`src/rtl/mips_cpu_pkg.sv`:
```
// Shared encodings for the multi-cycle MIPS core: controller states,
// instruction classes, ALUOp codes and the opcode/funct values decoded.
package mips_cpu_pkg;

  typedef enum logic [2:0] {
    ST_FETCH     = 3'd0,
    ST_DECODE    = 3'd1,
    ST_EXEC      = 3'd2,
    ST_MEM       = 3'd3,
    ST_WRITEBACK = 3'd4,
    ST_HALTED    = 3'd5
  } state_e;

  typedef enum logic [1:0] {
    CLS_ALU    = 2'd0,  // result goes through WRITEBACK
    CLS_LOAD   = 2'd1,
    CLS_STORE  = 2'd2,
    CLS_PCONLY = 2'd3   // branches and j/jr/jalr: only the PC is written
  } instr_class_e;

  localparam logic [3:0] ALUOP_ADD    = 4'b0000;
  localparam logic [3:0] ALUOP_BEQ    = 4'b0001;
  localparam logic [3:0] ALUOP_RTYPE  = 4'b0010;
  localparam logic [3:0] ALUOP_AND    = 4'b0100;
  localparam logic [3:0] ALUOP_OR     = 4'b0101;
  localparam logic [3:0] ALUOP_XOR    = 4'b0110;
  localparam logic [3:0] ALUOP_SLT    = 4'b0111;
  localparam logic [3:0] ALUOP_BNE    = 4'b1000;
  localparam logic [3:0] ALUOP_BGTZ   = 4'b1001;
  localparam logic [3:0] ALUOP_BLEZ   = 4'b1010;
  localparam logic [3:0] ALUOP_REGIMM = 4'b1011;

  localparam logic [5:0] OP_RTYPE  = 6'h00;
  localparam logic [5:0] OP_REGIMM = 6'h01;
  localparam logic [5:0] OP_J      = 6'h02;
  localparam logic [5:0] OP_BEQ    = 6'h04;
  localparam logic [5:0] OP_BNE    = 6'h05;
  localparam logic [5:0] OP_BLEZ   = 6'h06;
  localparam logic [5:0] OP_BGTZ   = 6'h07;
  localparam logic [5:0] OP_ADDIU  = 6'h09;
  localparam logic [5:0] OP_SLTI   = 6'h0a;
  localparam logic [5:0] OP_SLTIU  = 6'h0b;
  localparam logic [5:0] OP_ANDI   = 6'h0c;
  localparam logic [5:0] OP_ORI    = 6'h0d;
  localparam logic [5:0] OP_XORI   = 6'h0e;
  localparam logic [5:0] OP_LW     = 6'h23;
  localparam logic [5:0] OP_SW     = 6'h2b;

  localparam logic [5:0] FN_JR     = 6'h08;
  localparam logic [5:0] FN_JALR   = 6'h09;

endpackage

```
`src/rtl/mips_cpu_instr_class.sv`:
```
// Combinational instruction-class decode: which path the controller takes
// after EXEC and which ALUOp the ALU control decoder sees during EXEC.
module mips_cpu_instr_class
  import mips_cpu_pkg::*;
(
  input  logic [5:0]   opcode,
  input  logic [5:0]   funct,
  output instr_class_e instr_class,
  output logic [3:0]   alu_op,
  output logic         is_jr
);

  // Map opcode (and funct for R-type) to class and EXEC ALUOp.
  always_comb begin
    instr_class = CLS_ALU;
    alu_op      = ALUOP_ADD;
    is_jr       = 1'b0;
    case (opcode)
      OP_RTYPE: begin
        alu_op = ALUOP_RTYPE;
        if (funct == FN_JR) begin
          instr_class = CLS_PCONLY;
          is_jr       = 1'b1;
        end else if (funct == FN_JALR) begin
          instr_class = CLS_PCONLY;
        end else begin
          instr_class = CLS_ALU;
        end
      end
      OP_REGIMM: begin alu_op = ALUOP_REGIMM; instr_class = CLS_PCONLY; end
      OP_J:      instr_class = CLS_PCONLY;
      OP_BEQ:    begin alu_op = ALUOP_BEQ;  instr_class = CLS_PCONLY; end
      OP_BNE:    begin alu_op = ALUOP_BNE;  instr_class = CLS_PCONLY; end
      OP_BLEZ:   begin alu_op = ALUOP_BLEZ; instr_class = CLS_PCONLY; end
      OP_BGTZ:   begin alu_op = ALUOP_BGTZ; instr_class = CLS_PCONLY; end
      OP_ADDIU:  alu_op = ALUOP_ADD;
      OP_SLTI, OP_SLTIU: alu_op = ALUOP_SLT;
      OP_ANDI:   alu_op = ALUOP_AND;
      OP_ORI:    alu_op = ALUOP_OR;
      OP_XORI:   alu_op = ALUOP_XOR;
      OP_LW:     instr_class = CLS_LOAD;
      OP_SW:     instr_class = CLS_STORE;
      default: begin
        instr_class = CLS_ALU;
        alu_op      = ALUOP_ADD;
      end
    endcase
  end

endmodule

```
`src/rtl/mips_cpu_state_control.sv`:
```
// Multi-cycle MIPS controller: FETCH/DECODE/EXEC/MEM/WRITEBACK sequencing,
// memory handshake on waitrequest and halt when the next PC is zero.
module mips_cpu_state_control
  import mips_cpu_pkg::*;
(
  input  logic       clk,
  input  logic       reset,
  input  logic [5:0] opcode,
  input  logic [5:0] funct,
  input  logic [4:0] rt_field,
  input  logic       waitrequest,
  input  logic       pc_is_zero,
  output logic       mem_read,
  output logic       mem_write,
  output logic       addr_sel,
  output logic       ir_write,
  output logic       pc_write,
  output logic       reg_write,
  output logic [3:0] alu_op,
  output logic       active,
  output logic [2:0] state
);

  state_e       state_q, state_d;
  state_e       after_pc_s;
  logic         fresh_q, fresh_d;   // first cycle after reset: strobes held off
  instr_class_e cls_s;
  logic [3:0]   exec_alu_op_s;
  logic         is_jr_s;
  logic         unused_rt_s;

  // Every REGIMM branch shares one class and ALUOp, so rt only rides along.
  assign unused_rt_s = ^rt_field;
  assign state       = state_q;

  mips_cpu_instr_class u_instr_class (
    .opcode      (opcode),
    .funct       (funct),
    .instr_class (cls_s),
    .alu_op      (exec_alu_op_s),
    .is_jr       (is_jr_s)
  );

  // Where the controller goes after any cycle that commits the PC.
  always_comb begin
    if (pc_is_zero) begin
      after_pc_s = ST_HALTED;
    end else begin
      after_pc_s = ST_FETCH;
    end
  end

  // State register; reset parks in FETCH with one strobe-free cycle.
  always_ff @(posedge clk) begin
    if (reset) begin
      state_q <= ST_FETCH;
      fresh_q <= 1'b1;
    end else begin
      state_q <= state_d;
      fresh_q <= fresh_d;
    end
  end

  // Next state and Moore strobes; waitrequest only qualifies the releases.
  always_comb begin
    state_d   = state_q;
    fresh_d   = 1'b0;
    mem_read  = 1'b0;
    mem_write = 1'b0;
    addr_sel  = 1'b0;
    ir_write  = 1'b0;
    pc_write  = 1'b0;
    reg_write = 1'b0;
    alu_op    = ALUOP_ADD;
    active    = 1'b1;
    case (state_q)
      ST_FETCH: begin
        if (fresh_q) begin
          state_d = ST_FETCH;
        end else begin
          mem_read = 1'b1;
          if (!waitrequest) begin
            ir_write = 1'b1;
            state_d  = ST_DECODE;
          end else begin
            state_d = ST_FETCH;
          end
        end
      end
      ST_DECODE: state_d = ST_EXEC;
      ST_EXEC: begin
        alu_op = exec_alu_op_s;
        case (cls_s)
          CLS_LOAD, CLS_STORE: state_d = ST_MEM;
          CLS_PCONLY: begin
            pc_write = 1'b1;
            state_d  = after_pc_s;
          end
          default: state_d = ST_WRITEBACK;
        endcase
      end
      ST_MEM: begin
        addr_sel = 1'b1;
        if (cls_s == CLS_LOAD) begin
          mem_read = 1'b1;
          if (!waitrequest) begin
            state_d = ST_WRITEBACK;
          end else begin
            state_d = ST_MEM;
          end
        end else begin
          mem_write = (cls_s == CLS_STORE);
          if (!waitrequest) begin
            pc_write = 1'b1;
            state_d  = after_pc_s;
          end else begin
            state_d = ST_MEM;
          end
        end
      end
      ST_WRITEBACK: begin
        reg_write = !is_jr_s;
        pc_write  = 1'b1;
        state_d   = after_pc_s;
      end
      ST_HALTED: begin
        active  = 1'b0;
        state_d = ST_HALTED;
      end
      default: state_d = ST_FETCH;
    endcase
  end

endmodule

```
`config.mk`:
```
export PLATFORM = ihp-sg13g2
export DESIGN_NAME = mips_cpu_state_control
export DESIGN_NICKNAME = d
export VERILOG_FILES = /design/src/rtl/mips_cpu_pkg.sv /design/src/rtl/mips_cpu_instr_class.sv /design/src/rtl/mips_cpu_state_control.sv
export SDC_FILE = /design/constraint.sdc
export NUM_CORES = 1
export LEC_CHECK = 0
export CAP_MARGIN = 20
export CORE_AREA = 18 18 81 84
export CTS_BUF_LIST = sg13g2_buf_4
export DETAILED_ROUTE_END_ITERATION = 7
export DIE_AREA = 0 0 99 102
export DONT_BUFFER_PORTS = 1
export HOLD_SLACK_MARGIN = 0.08
export SYNTH_ARGS = -nofsm -noshare
export SYNTH_HDL_FRONTEND = slang
export SYNTH_SLANG_ARGS = --single-unit
```
`constraint.sdc`:
```
create_clock -name clk -period 1.7 [get_ports clk]
set_input_delay 0 -clock clk [delete_from_list [all_inputs] [get_ports clk]]
set_output_delay 0 -clock clk [all_outputs]
set_load 0.01 [all_outputs]
```
==> summary.txt, run 1 <==
status - complete, no violations
number of tapcells - 0
Overall Power - 0.271 mW
Metal2 GRT Util - 8.74%
Slew HR - 90.5%
Cell Rows - 17
synth warn - 1
1st-iter DRT viols - 72
Synth Flop Type - dfrbpq_1
Final ANT Viol Nets - 0
Num CTS Buffers - 3
Fin. Hold Viols - 0
synthesized cell area - 963 um^2
number of global-route vias before repair - 564
WL final - 2.44 mm
Data arrival, critical path - 1.16 ns
clock root buffer - buf_4
worst setup path class - reg2out
GR peak layer - Metal2
Synth area leader - dfrbpq_1
synth cell count leaders - nor2_1 (8), nand2_1 (7), nor3_1 (6), o21ai_1 (6)
power density cells - 258 mW/mm^2
crit path time final - 1.16 ns
CTS tree - built
Setup Viol. Count Final - 0
share of cells above drive strength 1 - 11.1%
Clock Skew - 0.00100 ns
leakage - 186 nW
via count - 586
r2r setup slk - 0.54 ns
synth top area cells - dfrbpq_1 (20%), nor2_1 (6.0%), nor3_1 (5.7%), o21ai_1 (5.7%), nand2_1 (5.3%)
Clock Path Buffers - 2
fillcell total - 296
startpoint types - register
Worst-path clk slew - 0.03 ns
Max-Cap Viols - 0
Ports - 35
crit path max fanout - 8
worst-margin pin slew - 0.238 ns
Worst Hold Depth - 1
Required @ worst endpoint - 1.70 ns
Residual DRC - 0
largest net degree at the start of global routing - 10
period utilization - 68.4%
gr usage total - 3.54%
Multi-input gate area - 695 um^2
remaining global-route overflow - 0
max-fanout violation count - 0
top-count cell post-synth - nor2_1
# H-tree levels - 1
Core ar. - 0.00401 mm^2
routability cong. - 0.572
Seq/Total Area, Yosys - 20.3%
Ant. Diodes - 0
Die Ht - 102 um
Final Max Slew Viols - 0
IR drop worst, VDD - 0.560 mV
Metal3 Track Usage GR - 5.69%
antenna violations before repair - 0
RSZ-0062 raised after global routing - false
worst r2r path cells - 5
number of I/O port buffers - 0
half-perimeter wire length after placement - 2.01 mm
CP endpoint kind - primary output
setup TNS - 0 ns
HP Class - in2out
Synth top area share - 20.3%
WL/cell - 27.1 um
clock sink count - 4
fmax - 0.861 GHz
Initial DRT Pass Iterations - 4
Die Width - 99 um
Net count, final - 113
Die ar. - 0.0101 mm^2
first-pass GRT wire length - 3.82 mm
Area Growth Syn to Fin - 9.04%
register area - 196 um^2
Syn Inst Count - 82
Metal4 usage - 0%
Seq cells post-synth - 4
unique cell type count in the Yosys netlist - 32
vias per cell - 6.51
Clock Latency Late Sink - 0.15 ns
Initial Utilization - 24.0%
Syn Area/Cell - 11.7 um^2
==> worst max-delay path: stages, from the launching register on <==
cell and delay (ns):
dfrbpq_1 0.28, buf_1 0.18, nand2b_1 0.10, nor4_1 0.21, and4_1 0.24
==> power by group <==
group          internal (mW)  switching (mW)
logic                 0.0210          0.0244
clock network         0.0640          0.0250
registers              0.132         0.00419
total                  0.217          0.0535
==> kinds of logic after synthesis <==
kind of cell,after synthesis,synth area share (%)
xor+xnor,1,1.51
other cells,1,0.753
flops,4,20.3
mux,1,1.88
simple gates,53,53.1
buf+inv,7,6.78
compound gates,15,15.6
==> cell usage in the layout (no fill, tap or decap), drive strengths merged <==
cell	Yosys	layout
nand3	5	5
nand4	1	1
a22oi	2	2
dlygate4sd3	0	3
nand3b	2	2
or2	2	2
inv	3	3
o21ai	6	6
or3	1	1
buf	4	6
nor2	9	9
nor3	8	8
nand2b	5	5
and4	1	1
nor2b	4	4
nand2	7	7
mux2	1	1
dfrbpq	4	4
and3	1	1
xnor2	1	1
and2	3	3
tiehi	1	4
a21oi	5	5
a221oi	2	2
nor4	4	4
==> registers in the layout (all words and copies together), names as in the netlist <==
signal	cells
fresh_q	1
state	3
==> metrics by stage <==
step	worst slack (ns)	std cells	utilization (%)	hold slack [ns]	cell area, um^2
2_1_floorplan	0.765	85	-	0.0322	985
3_3_place_gp	0.576	84	23.9	0.0341	958
3_5_place_dp	0.543	84	23.9	0.0341	958
4_1_cts	0.524	90	26.2	0.0906	1050
5_1_grt	0.379	90	26.2	0.0955	1050
6_report	0.538	90	26.2	0.0856	1050
==> worst paths after layout <==
check,start,to
setup / recovery,state[1],alu_op[2]
hold / removal,opcode[3],alu_op[2]
setup reg to reg,state[1],state[0]
hold reg to reg,state[2],state[0]
==> area by class of cell <==
| cell class | instances | share of cell area, % |
|---|---|---|
| Multi-Input combinational cell | 70 | 66.1 |
| Clock buffer | 3 | 4.15 |
| Sequential cell | 4 | 18.7 |
| Timing Repair Buffer | 6 | 6.74 |
| Inverter | 3 | 1.55 |
| Tie cell | 4 | 2.76 |
==> layer usage <==
metal	up-vias	wire length, um
Metal1	306	-
Metal2	271	1220
Metal3	9	1180
Metal4	0	36
Metal5	-	0
==> what timing repair did <==
action                    in CTS  in global routing
hold buffers                   3                  0
gates resized for setup        0                  0
setup buffers                  0                  0
hold endpoints to repair       4                  0
Power figures use the tool's default switching activity.
==> run 2, diff against run 1 <==
==> constraint.sdc (replaced) <==
create_clock -name clk -period 1.1 [get_ports clk]
set_input_delay 0 -clock clk [delete_from_list [all_inputs] [get_ports clk]]
set_output_delay 0 -clock clk [all_outputs]
set_load 0.01 [all_outputs]
==> summary.txt, run 2 (synthesis gave the netlist of run 1 again) <==
r2r setup slk - 0.11 ns
Ant. Diodes - 0
Metal2 wire length - 1.35 mm
remaining global-route overflow - 0
CP endpoint kind - primary output
WL final - 2.57 mm
WL/cell - 27.0 um
leakage - 179 nW
Final ANT Viol Nets - 0
Setup Viol. Count Final - 0
crit path time final - 1.05 ns
IR drop worst, VDD - 7.84 mV
commonest cells after routing, fill and taps aside - nor2_1 (8), nand2_1 (7), o21ai_1 (6), nor3_1 (6)
worst-margin pin slew - 0.199 ns
largest net degree at the start of global routing - 10
fillcell total - 305
dpl cells - 89
Post-CTS Repair Setup Buffers - 0
HP Class - in2out
RSZ-0062 raised after global routing - true
commonest non-fill, non-tap cell in the layout - nor2_1
CP startpoint - state[1]
status - complete, no violations
clock sink count - 4
Clock Path Buffers - 2
vias per cell - 6.24
antenna violations before repair - 0
power density cells - 380 mW/mm^2
final cell count without fillers - 95
Metal2 GRT Util - 9.59%
Max-Cap Viols - 0
routability cong. - 0.575
number of I/O port buffers - 0
gr usage total - 3.77%
register area - 198 um^2
# H-tree levels - 1
Metal3 wire len - 1.21 mm
clock root buffer - buf_4
Area Growth Syn to Fin - 16.8%
Worst-path clk slew - 0.03 ns
Ports - 35
Multi-input gate area - 709 um^2
max FFs per register - 3
GR peak layer - Metal2
worst r2r src - state[0]
Net count, final - 118
Required @ worst endpoint - 1.10 ns
number of global-route vias before repair - 601
share of cells above drive strength 1 - 17.9%
via count - 593
CTS tree - built
worst setup path class - reg2out
period utilization - 95.3%
Initial Utilization - 24.0%
Final Max Slew Viols - 0
worst hold slack - 0.0853 ns
Metal4 usage - 0%
Fin. Hold Viols - 0
Metal3 Track Usage GR - 5.83%
startpoint types - register
crit path to - alu_op[2]
setup ws final - 0.0514 ns
worst r2r path cells - 5
half-perimeter wire length after placement - 2.15 mm
number of tapcells - 0
Slew HR - 92.1%
Cell Rows - 17
Residual DRC - 0
Clock Skew - 0.00165 ns
Core ar. - 0.00401 mm^2
Num CTS Buffers - 3
fmax - 0.954 GHz
crit path max fanout - 7
setup TNS - 0 ns
Clock Latency Late Sink - 0.16 ns
Die Ht - 102 um
Die Width - 99 um
1st-iter DRT viols - 64
dpl ws - 0.0644 ns
max-fanout violation count - 0
Reg2Reg Capture Point - state[0]
Metal4 routed wirelength - 14 um
Initial DRT Pass Iterations - 4
Data arrival, critical path - 1.05 ns
Die ar. - 0.0101 mm^2
first-pass GRT wire length - 4.07 mm
==> run 2: cell types whose count changed in the layout (fill, tap and decap cells not counted) <==
cell / before / now
buf_1: 3 / 4
buf_2: 0 / 3
buf_8: 0 / 1
dfrbpq_1: 4 / 3
dfrbpq_2: 0 / 1
nor2b_1: 3 / 2
nor2b_2: 1 / 2
nor4_1: 4 / 3
nor4_2: 0 / 1
==> run 2: how the worst min path moves through the flow <==
stage / start / end / slack [ns] / depth (start not counted)
after floorplan: reset / fresh_q / 0.03 / 0
after global placement: reset / fresh_q / 0.03 / 0
after detailed placement: reset / fresh_q / 0.03 / 0
after CTS: opcode[3] / alu_op[2] / 0.09 / 1
after global routing: opcode[3] / mem_write / 0.09 / 1
final: opcode[3] / alu_op[2] / 0.09 / 1
==> run 2: worst max-delay path: stages (launching register included) <==
cell and delay (ns):
dfrbpq_1 0.18, buf_2 0.11, buf_8 0.10, nand2b_1 0.09
nor4_2 0.20, and4_1 0.22
==> run 2: layout make-up <==
type,count,area share [%]
Inverter,3,1.45
Multi-Input combinational cell,70,63.1
Sequential cell,4,17.6
Clock buffer,3,3.87
Timing Repair Buffer,11,11.5
Tie cell,4,2.58
==> run 2: timing repair <==
action                                 4_1_cts  5_1_grt
cloned                                       0        0
setup endpoints to repair                    2        4
pin swaps                                    0        1
resized for setup                            1        5
hold buffers                                 3        0
endpoints found under the hold margin        4        0
==> run 2: metal layers <==
layer,vias to the layer above,part of all wire [%]
Metal1,316,-
Metal2,268,52
Metal3,9,47
Metal4,0,0.54
Metal5,-,0
==> run 2: through the flow <==
step / instance area [um^2] / util [%] / total power, mW
global route: 1120 / 28.1 / 0.447
global placement: 1000 / 24.9 / 0.274
detailed placement: 1000 / 24.9 / 0.276
floorplan: 985 / - / 0.267
CTS: 1100 / 27.5 / 0.428
finish: 1120 / 28.1 / 0.427
==> run 2: power breakdown <==
part | switching [mW] | internal, mW
clock | 0.0413 | 0.0989
combinational | 0.0400 | 0.0371
sequential | 0.00542 | 0.204
total | 0.0867 | 0.341
